<file path="config.mk">
export PLATFORM = ihp-sg13g2
export DESIGN_NAME = rom_burst_arbiter
export DESIGN_NICKNAME = d
export VERILOG_FILES = /design/src/rtl/rom_burst_arbiter.sv
export SDC_FILE = /design/constraint.sdc
export NUM_CORES = 1
export LEC_CHECK = 0
export BUFFER_PORTS_ARGS = -buffer_cell sg13g2_buf_2
export CORE_ASPECT_RATIO = 1.2
export CORE_UTILIZATION = 35
export DETAILED_ROUTE_END_ITERATION = 12
export PLACE_DENSITY_LB_ADDON = 0.05
export SYNTH_ARGS = -nofsm -noshare
export SYNTH_HDL_FRONTEND = slang
export SYNTH_SLANG_ARGS = --single-unit
</file>
<file path="constraint.sdc">
create_clock -name clk -period 2.4 [get_ports clk]
set_input_delay 0.12 -clock clk [delete_from_list [all_inputs] [get_ports clk]]
set_output_delay 0.12 -clock clk [all_outputs]
set_load 0.02 [all_outputs]
</file>
<file path="src/rtl/rom_burst_arbiter.sv">
// Round-robin arbiter sharing one combinational ROM between two
// burst requesters; streams registered words with valid/last/id.
module rom_burst_arbiter #(
  parameter int AW = 4,
  parameter int DW = 8
) (
  input  logic          clk,
  input  logic          rst_n,
  input  logic          req0,
  input  logic [AW-1:0] addr0,
  input  logic [AW-1:0] len0,
  input  logic          req1,
  input  logic [AW-1:0] addr1,
  input  logic [AW-1:0] len1,
  output logic          gnt0,
  output logic          gnt1,
  output logic [AW-1:0] rom_addr,
  input  logic [DW-1:0] rom_data,
  output logic          rd_valid,
  output logic [DW-1:0] rd_data,
  output logic          rd_last,
  output logic          rd_id,
  output logic          busy
);

  typedef enum logic {IDLE, BURST} state_t;

  state_t        state, state_d;
  logic [AW-1:0] cnt;
  logic          id;
  logic          last_id;
  logic          g0, g1;

  always_comb begin
    g0      = 1'b0;
    g1      = 1'b0;
    state_d = state;
    case (state)
      IDLE: begin
        // on a tie, the requester not served last wins
        unique case (1'b1)
          req0 && (!req1 || last_id): g0 = 1'b1;
          req1 && (!req0 || !last_id): g1 = 1'b1;
          default: ;
        endcase
        if (g0 || g1) state_d = BURST;
      end
      BURST: begin
        if (cnt == '0) state_d = IDLE;
      end
    endcase
  end

  always_ff @(posedge clk or negedge rst_n) begin
    if (!rst_n) begin
      state <= IDLE;
    end else begin
      state <= state_d;
    end
  end

  always_ff @(posedge clk or negedge rst_n) begin
    if (!rst_n) begin
      gnt0     <= 1'b0;
      gnt1     <= 1'b0;
      rom_addr <= '0;
      rd_valid <= 1'b0;
      rd_data  <= '0;
      rd_last  <= 1'b0;
      rd_id    <= 1'b0;
      cnt      <= '0;
      id       <= 1'b0;
      last_id  <= 1'b1;
    end else begin
      gnt0 <= g0;
      gnt1 <= g1;
      if (state == IDLE) begin
        rd_valid <= 1'b0;
        rd_last  <= 1'b0;
        if (g0) begin
          rom_addr <= addr0;
          cnt      <= len0;
          id       <= 1'b0;
          last_id  <= 1'b0;
        end else if (g1) begin
          rom_addr <= addr1;
          cnt      <= len1;
          id       <= 1'b1;
          last_id  <= 1'b1;
        end
      end else begin
        rd_data  <= rom_data;
        rd_valid <= 1'b1;
        rd_id    <= id;
        rom_addr <= rom_addr + AW'(1);
        if (cnt == '0) begin
          rd_last <= 1'b1;
        end else begin
          cnt     <= cnt - AW'(1);
          rd_last <= 1'b0;
        end
      end
    end
  end

  assign busy = (state == BURST);

endmodule

</file>
==> results.toml, run 1 <==
[outcome]
status = "completed"

[worst_setup_path]
critPathRequiredTime_ps = 2470
worst-r2r-setup-slack_ps = 1410
r2r-end = "busy$_DFF_PN0_"
critical_path.endpoint_type = "flop"
crit_cells = 4
slowest_stage = "sg13g2_dfrbpq_1"
r2r-start = "busy$_DFF_PN0_"
worstPathMaxFanout = 8
path_cells = "buf_1 > inv_1 > nor3_1 > a21oi_1"
worstPathBufferInverterCount = 2
rr_worst_depth = 4
critical_path.startpoint_type = "flop"
critical_path_class = "flop to flop"
timing.critical_path.max_delay_family = "buffers and inverters"
timing.critical_path.slowest_cell_delay_ps = 280
critical_path_arrival_ps = 1060

[sta]
max_slew_margin = 0.905
max_clock_freq_mhz = 1010
fanout_violations = 0
final-max-slew-violation-count = 0
layout_worst_path_cycle_share = 0.412
finalHoldViolations = 0
worst_clk_skew_ps = 3.71
setup_repair_after_global_routing_missed_its_margin = "false"
tightest_slew_ps = 238
post-route-min-period_ps = 989
final.setup.tns_ps = 0
setup_violations = 0

[clock_network]
cts-hold-fix-buffers = 0
postCtsSetupBuffers = 0
cts.reportedPaths.clkPinSlew_ps = 40
ctsHtreeMaxLevel = 2
numCtsBuffers = 5
cts.root.buffer_cell = "sg13g2_buf_4"
tritoncts_num_sinks = 24
post_cts_resize_count = 0
clock_path_buffers = 2
tritoncts = "done"
clock_latency_ps = 190

[power_and_ir_drop]
power_density_relative_to_cell_area_nw_per_um2 = 534
power.leakage_uw = 0.219
vdd.ir_drop.worst_mv = 2.03

[detailed_routing]
wl_um = 4260
route.vias.total = 982
drc_errors = 0
dr.first_iter.drc_count = 40
postRouteAntennaNets = 0
detail_route.vias_per_cell = 5.95
drt_pre_antenna_iters = 4
wl_per_cell_um = 25.8

[synth]
post_synth.cell_area_avg_um2 = 19.2
postSynthRegisterBits = 24
postSynth.topFlopCell = "sg13g2_dfrbpq_1"
syn_area_um2 = 2160
post_synth_inst_count = 112
synth.net_count = 140
part_of_the_yosys_area_used_for_sequential_elements = 0.545
synth.lib_cells_used.distinct = 23
yosys_warns = 1

[grt]
grt_util_all_layers = 0.0475
pin_count_of_the_biggest_net_entering_global_routing = 9
grt_pass1_wl_um = 6470
gr_overflow_total = 0
vias_in_the_first_global_route = 1033
initial_antenna_violation_count = 0

[placed_design]
place.port_buffers = 45
placed_cells_incl_taps = 160
dpl_cell_area_um2 = 2560
place.detailed.hpwl_um = 3400
gp_routability_congestion = 0.519

[die]
floorplan.die.width_um = 107
die_y_extent_um = 121
design.core.area_um2 = 5910
well_tap_count = 0
initial_utilization = 0.365
core.rowCount = 22
fp.dieArea_um2 = 12900
ioPinCount = 46

[run]
max_cap_viol_count = 0

[finish]
layout.cell_area.non_filler_um2 = 2630
final_nets = 195
insertedDiodeCount = 0
register_area_um2 = 1180
drive_above_1_share = 0.309
multi_input_area_um2 = 902
final-instance-count-excl-fill = 165
filler_cell_count = 365
area.growth.synth_to_final_pct = 22.2

[worst_hold_path]
hold_class = "input port to flop"
min_path_cells = 2
worst_hold_startpoint = "rom_data[2]"
hold_path_end = "rd_data[2]$_DFFE_PN0P_"
-- stage by stage --
| stage | setup WS (ps) | hold slack [ps] | power (uW) | utilization |
|---|---|---|---|---|
| CTS | 1380 | 110 | 1420 | 0.446 |
| floorplan | 1590 | 217 | 1110 | - |
| detailed placement | 1400 | 296 | 1260 | 0.434 |
| global placement | 1420 | 290 | 1260 | 0.434 |
| global route | 1280 | 111 | 1480 | 0.446 |
| finish | 1410 | 118 | 1410 | 0.446 |
-- final cells by class --
type / instances / share of cell area
timing repair buffer: 54 / 0.180
multi-input combinational: 80 / 0.342
sequential: 24 / 0.446
clock buffer: 5 / 0.0275
inverter: 2 / 0.00413
-- worst max path at each step --
stage                               from                     end  slack (ps)
after global routing      busy$_DFF_PN0_          busy$_DFF_PN0_        1280
after detailed placement  busy$_DFF_PN0_          busy$_DFF_PN0_        1400
final                     busy$_DFF_PN0_          busy$_DFF_PN0_        1410
after global placement    busy$_DFF_PN0_          busy$_DFF_PN0_        1420
after CTS                 busy$_DFF_PN0_          busy$_DFF_PN0_        1380
after floorplan           busy$_DFF_PN0_  rd_data[1]$_DFFE_PN0P_        1590
-- worst reg2reg max path, delay by kind of cell (launching register included) --
kind | cells | stage delay, ps
compound gates | 1 | 60
buf+inv | 2 | 360
simple gates | 1 | 170
flops | 1 | 280
-- routing by layer --
layer	vias up	wire length (um)	track usage
Metal5	-	0	0
Metal4	0	50	0
Metal3	11	2020	0.0776
Metal2	443	2180	0.116
Metal1	528	-	-
-- cells by family (layout without fill, tap and decap cells) --
group                  Yosys count  in the layout  synth area share
AND/OR/NAND/NOR                 35             35             0.141
AO/OA/AOI/OAI                   27             27             0.129
flip-flops                      24             24             0.545
multiplexers                    16             16             0.135
buffers and inverters            8             61            0.0362
XOR/XNOR                         2              2            0.0135
-- sequential cells by signal, summed over array words and instances (netlist names) --
register and cells:
rd_id 1, busy 1, gnt0 1, gnt1 1, last_id 1, rd_valid 1, cnt 4, rom_addr 4
rd_data 8, id 1, rd_last 1
-- Yosys cell counts, drive strengths merged, types with 4 or more instances --
| master | count | area share |
|---|---|---|
| a21oi | 6 | 0.025 |
| mux2 | 16 | 0.13 |
| nor2 | 7 | 0.024 |
| o21ai | 12 | 0.051 |
| a22oi | 4 | 0.020 |
| dfrbpq | 24 | 0.55 |
| nand2b | 5 | 0.021 |
| a221oi | 4 | 0.027 |
| buf | 6 | 0.031 |
| nand2 | 5 | 0.019 |
| and2 | 6 | 0.025 |
| nor2b | 6 | 0.025 |
-- layout by cell type (no fill, tap or decap), drive strengths merged --
cell type  instances
a21o               1
a21oi              6
inv                2
nand3              2
nor2               7
dfrbpq            24
buf               59
or3                1
o21ai             12
a22oi              4
nand2b             5
mux2              16
xnor2              1
nor4               1
nor3               2
xor2               1
nor2b              6
and2               6
nand2              5
a221oi             4
-- report_power, final --
group / switching (uW) / internal [uW] / total (uW)
Sequential: 87.0 / 743 / 830
Clock: 81.5 / 76.8 / 158
Combinational: 206 / 213 / 419
(Power assumes the default switching activity.)
==> inputs of run 2 (changes only) <==
- clock period: 2.4 -> 0.95 ns (I/O delays scaled with it)
==> results.toml, run 2 (synthesized netlist as in run 1, its figures left out) <==
[finish]
reg_top3 = "rd_data: 8 flops, cnt: 4 flops, rom_addr: 4 flops"
reg_with_most_ffs = "rd_data"
final_common_cell = "sg13g2_buf_2"
most-common-layout-cells = "sg13g2_buf_2 (49), sg13g2_dfrbpq_1 (24), sg13g2_mux2_1 (16)"
area.growth.synth_to_final_pct = 23.2
drive_above_1_share = 0.329
largest_register_ff_count = 8
final_nets = 197
insertedDiodeCount = 0

[run]
max_cap_viol_count = 0

[power_and_ir_drop]
power_density_relative_to_cell_area_nw_per_um2 = 1340
vdd.ir_drop.worst_mv = 8.78
power.leakage_uw = 0.213

[worst_setup_path]
critical_path.endpoint_type = "flop"
worstPathMaxFanout = 6
critical_path_arrival_ps = 880
critical_path.startpoint_type = "flop"
timing.critical_path.slowest_cell_delay_ps = 190
critical_path_class = "flop to flop"
critPathRequiredTime_ps = 1010
rr_worst_depth = 4
slowest_stage = "sg13g2_dfrbpq_1"
path_cells = "nand2_2 > and2_1 > a221oi_1 > a22oi_1"

[sta]
tightest_slew_ps = 196
finalHoldViolations = 0
max_slew_margin = 0.922
setup_violations = 0
final.setup.tns_ps = 0
worst_clk_skew_ps = 2.77
fanout_violations = 0
max_clock_freq_mhz = 1230
layout_worst_path_cycle_share = 0.857
final-max-slew-violation-count = 0
post-route-min-period_ps = 814
setup_repair_after_global_routing_missed_its_margin = "false"
fin_ws_ps = 136

[grt]
vias_in_the_first_global_route = 1091
grt_pass1_wl_um = 6590
pin_count_of_the_biggest_net_entering_global_routing = 9
gr_overflow_total = 0
grt_util_all_layers = 0.0480
initial_antenna_violation_count = 0

[placed_design]
dp_worst_setup_slack_ps = 141
gp_routability_congestion = 0.525
place.detailed.hpwl_um = 3430
place.port_buffers = 45

[clock_network]
post_cts_resize_count = 0
cts.reportedPaths.clkPinSlew_ps = 40
ctsHtreeMaxLevel = 2
postCtsSetupBuffers = 0
clock_latency_ps = 190
cts-hold-fix-buffers = 0
tritoncts_num_sinks = 24
clock_path_buffers = 2
cts.root.buffer_cell = "sg13g2_buf_4"
tritoncts = "done"
numCtsBuffers = 5

[detailed_routing]
wl_um = 4260
postRouteAntennaNets = 0
drc_errors = 0
wl_per_cell_um = 25.5
dr.first_iter.drc_count = 38
drt_pre_antenna_iters = 4
detail_route.vias_per_cell = 5.75
route.vias.total = 960

[worst_hold_path]
hold_class = "input port to flop"
min_path_cells = 2

[die]
design.core.area_um2 = 5910
ioPinCount = 46
initial_utilization = 0.365
core.rowCount = 22
die_y_extent_um = 121
well_tap_count = 0
floorplan.die.width_um = 107
fp.dieArea_um2 = 12900

[outcome]
status = "completed"
==> run 2: routing by layer <==
layer	share of wire	vias to the layer above	global-route usage	wire (um)
Metal5	0	-	0	0
Metal4	0.0071	0	0	30
Metal3	0.49	7	0.0855	2090
Metal2	0.50	424	0.109	2140
Metal1	-	529	-	-
==> run 2: power by group <==
| group | internal [uW] | total (uW) | switching (uW) |
|---|---|---|---|
| registers | 1880 | 2060 | 182 |
| clock network | 194 | 393 | 199 |
| logic | 554 | 1110 | 558 |
| total | 2620 | 3560 | 939 |
==> run 2: layout make-up <==
| cell class | instances | area (um2) |
|---|---|---|
| fillers | 388 | 3250 |
| multi-input cells | 80 | 902 |
| clock buffers | 5 | 72.6 |
| repair buffers | 56 | 495 |
| flip-flops and latches | 24 | 1180 |
| inverters | 2 | 10.9 |
==> run 2: path summary, 6_finish.rpt <==
path / start / to / slack [ps]
min: rom_data[7] / rd_data[7]$_DFFE_PN0P_ / 50
max in group asynchronous: rst_n / rd_data[3]$_DFFE_PN0P_ / 580
max reg2reg: last_id$_DFFE_PN1P_ / rom_addr[1]$_DFFE_PN0P_ / 140
max: last_id$_DFFE_PN1P_ / rom_addr[1]$_DFFE_PN0P_ / 140
min in group asynchronous: rst_n / cnt[2]$_DFFE_PN0P_ / 100
min reg2reg: id$_DFFE_PN0P_ / id$_DFFE_PN0P_ / 310
==> run 2: stage by stage <==
step | power, uW | cell area [um2] | util | cells | hold slack (ps)
after floorplan | 2800 | 2160 | - | 112 | 145
after global placement | 3190 | 2580 | 0.437 | 162 | 239
after detailed placement | 3200 | 2580 | 0.437 | 162 | 239
after CTS | 3610 | 2660 | 0.450 | 167 | 37.9
after global routing | 3770 | 2660 | 0.450 | 167 | 31.4
final | 3560 | 2660 | 0.450 | 167 | 48.4
==> run 2: worst max-delay path, delay by kind of cell (launching register included) <==
kind / cells / cell delay (ps)
AND/OR/NAND/NOR: 2 / 240
AO/OA/AOI/OAI: 2 / 260
flip-flops: 1 / 190
==> inputs of run 3 (changes only) <==
- RECOVER_POWER: unset -> 100
==> results.toml, run 3 (synthesized netlist as in run 1, its figures left out) <==
[worst_setup_path]
worst-r2r-setup-slack_ps = 140
r2r-end = "rom_addr[1]$_DFFE_PN0P_"
critical_path.startpoint_type = "flop"
critical_path_class = "flop to flop"
r2r-start = "last_id$_DFFE_PN1P_"
rr_worst_depth = 4
critical_path.endpoint_type = "flop"
critPathRequiredTime_ps = 1010
critical_path_arrival_ps = 880
worstPathMaxFanout = 6

[worst_hold_path]
worst_hold_startpoint = "rom_data[2]"
hold_class = "input port to flop"
min_path_cells = 2
hold_path_end = "rd_data[2]$_DFFE_PN0P_"

[clock_network]
numCtsBuffers = 5
clock_path_buffers = 2
tritoncts_num_sinks = 24
postCtsSetupBuffers = 0
clock_latency_ps = 190
cts.reportedPaths.clkPinSlew_ps = 40
tritoncts = "done"
cts-hold-fix-buffers = 0
post_cts_resize_count = 0
cts.root.buffer_cell = "sg13g2_buf_4"
ctsHtreeMaxLevel = 2

[finish]
largest_register_ff_count = 8
layout.cell_area.non_filler_um2 = 2620
most-common-layout-cells = "sg13g2_buf_2 (29), sg13g2_buf_1 (27), sg13g2_dfrbpq_1 (24)"
filler_cell_count = 398
reg_with_most_ffs = "rd_data"
area.growth.synth_to_final_pct = 21.5
final_nets = 197
register_area_um2 = 1180
final_common_cell = "sg13g2_buf_2"
reg_top3 = "rd_data: 8 flops, cnt: 4 flops, rom_addr: 4 flops"
drive_above_1_share = 0.210
multi_input_area_um2 = 902
insertedDiodeCount = 0

[placed_design]
place.detailed.hpwl_um = 3430
gp_routability_congestion = 0.525
place.port_buffers = 45
dpl_cell_area_um2 = 2580

[die]
well_tap_count = 0
fp.dieArea_um2 = 12900
initial_utilization = 0.365
ioPinCount = 46
design.core.area_um2 = 5910
die_y_extent_um = 121
core.rowCount = 22
floorplan.die.width_um = 107

[grt]
vias_in_the_first_global_route = 1091
grt_pass1_wl_um = 6590
pin_count_of_the_biggest_net_entering_global_routing = 9
initial_antenna_violation_count = 0
gr_overflow_total = 0
grt_util_all_layers = 0.0480

[sta]
layout_worst_path_cycle_share = 0.857
final.setup.tns_ps = 0
max_clock_freq_mhz = 1230
setup_repair_after_global_routing_missed_its_margin = "false"
worst_clk_skew_ps = 3.38
fanout_violations = 0
finalHoldViolations = 0
tightest_slew_ps = 201
setup_violations = 0
post-route-min-period_ps = 814
final-max-slew-violation-count = 0
max_slew_margin = 0.920

[power_and_ir_drop]
seq_power_share = 0.586
pwr-share-comb = 0.302
power.share.switching = 0.266
p_int_uw = 2570
power_density_relative_to_cell_area_nw_per_um2 = 1340
power.switching_uw = 934
power.leakage_uw = 0.212
vdd.ir_drop.worst_mv = 7.51
clkPwrFrac = 0.112

[detailed_routing]
drt_pre_antenna_iters = 4
dr.first_iter.drc_count = 35
detail_route.vias_per_cell = 5.75
postRouteAntennaNets = 0
wl_um = 4230
drc_errors = 0
wl_per_cell_um = 25.3
route.vias.total = 961

[outcome]
status = "completed"

[run]
max_cap_viol_count = 0
-- run 3: changes by cell type in the layout (fill, tap and decap cells not counted) --
cell          before  now
sg13g2_buf_2      49   29
sg13g2_buf_1       7   27
-- run 3: worst max-delay path by stage --
stage	from	end	cells after the start
6_report	last_id$_DFFE_PN1P_	rom_addr[1]$_DFFE_PN0P_	4
4_1_cts	last_id$_DFFE_PN1P_	rom_addr[1]$_DFFE_PN0P_	4
3_3_place_gp	last_id$_DFFE_PN1P_	rom_addr[3]$_DFFE_PN0P_	4
2_1_floorplan	busy$_DFF_PN0_	rd_data[1]$_DFFE_PN0P_	3
5_1_grt	last_id$_DFFE_PN1P_	rom_addr[1]$_DFFE_PN0P_	4
3_5_place_dp	last_id$_DFFE_PN1P_	rom_addr[3]$_DFFE_PN0P_	4
-- run 3: worst max-delay path: stages (launching register included) --
cell and delay (ps):
sg13g2_dfrbpq_1 190, sg13g2_nand2_2 110, sg13g2_and2_1 130, sg13g2_a221oi_1 170, sg13g2_a22oi_1 90
-- run 3: per-layer routing --
metal   routed length, um  track usage  up-vias
Metal5                  0            0        -
Metal4                 30            0        0
Metal3               2070       0.0855        7
Metal2               2130        0.109      425
Metal1                  -            -      529
-- run 3: per-stage QoR --
| stage | std cells | total power, uW | hold WS, ps | setup WS (ps) | util |
|---|---|---|---|---|---|
| finish | 167 | 3510 | 48.3 | 136 | 0.443 |
| global route | 167 | 3720 | 31.4 | 66.7 | 0.443 |
| detailed placement | 162 | 3200 | 239 | 141 | 0.437 |
| floorplan | 112 | 2800 | 145 | 136 | - |
| global placement | 162 | 3190 | 239 | 169 | 0.437 |
| CTS | 167 | 3610 | 37.9 | 138 | 0.450 |
-- run 3: area by class of cell --
type / instances / area share
timing repair buffer: 56 / 0.175
inverter: 2 / 0.00416
sequential: 24 / 0.449
clock buffer: 5 / 0.0277
multi-input combinational: 80 / 0.344
-- run 3: power groups by stage --
stage	Clock [uW]	Sequential, uW	Combinational, uW
final	392	2060	1060
after global routing	453	2100	1170
after CTS	414	2070	1130
after detailed placement	0	2080	1120
after global placement	0	2080	1110
after floorplan	0	2190	610
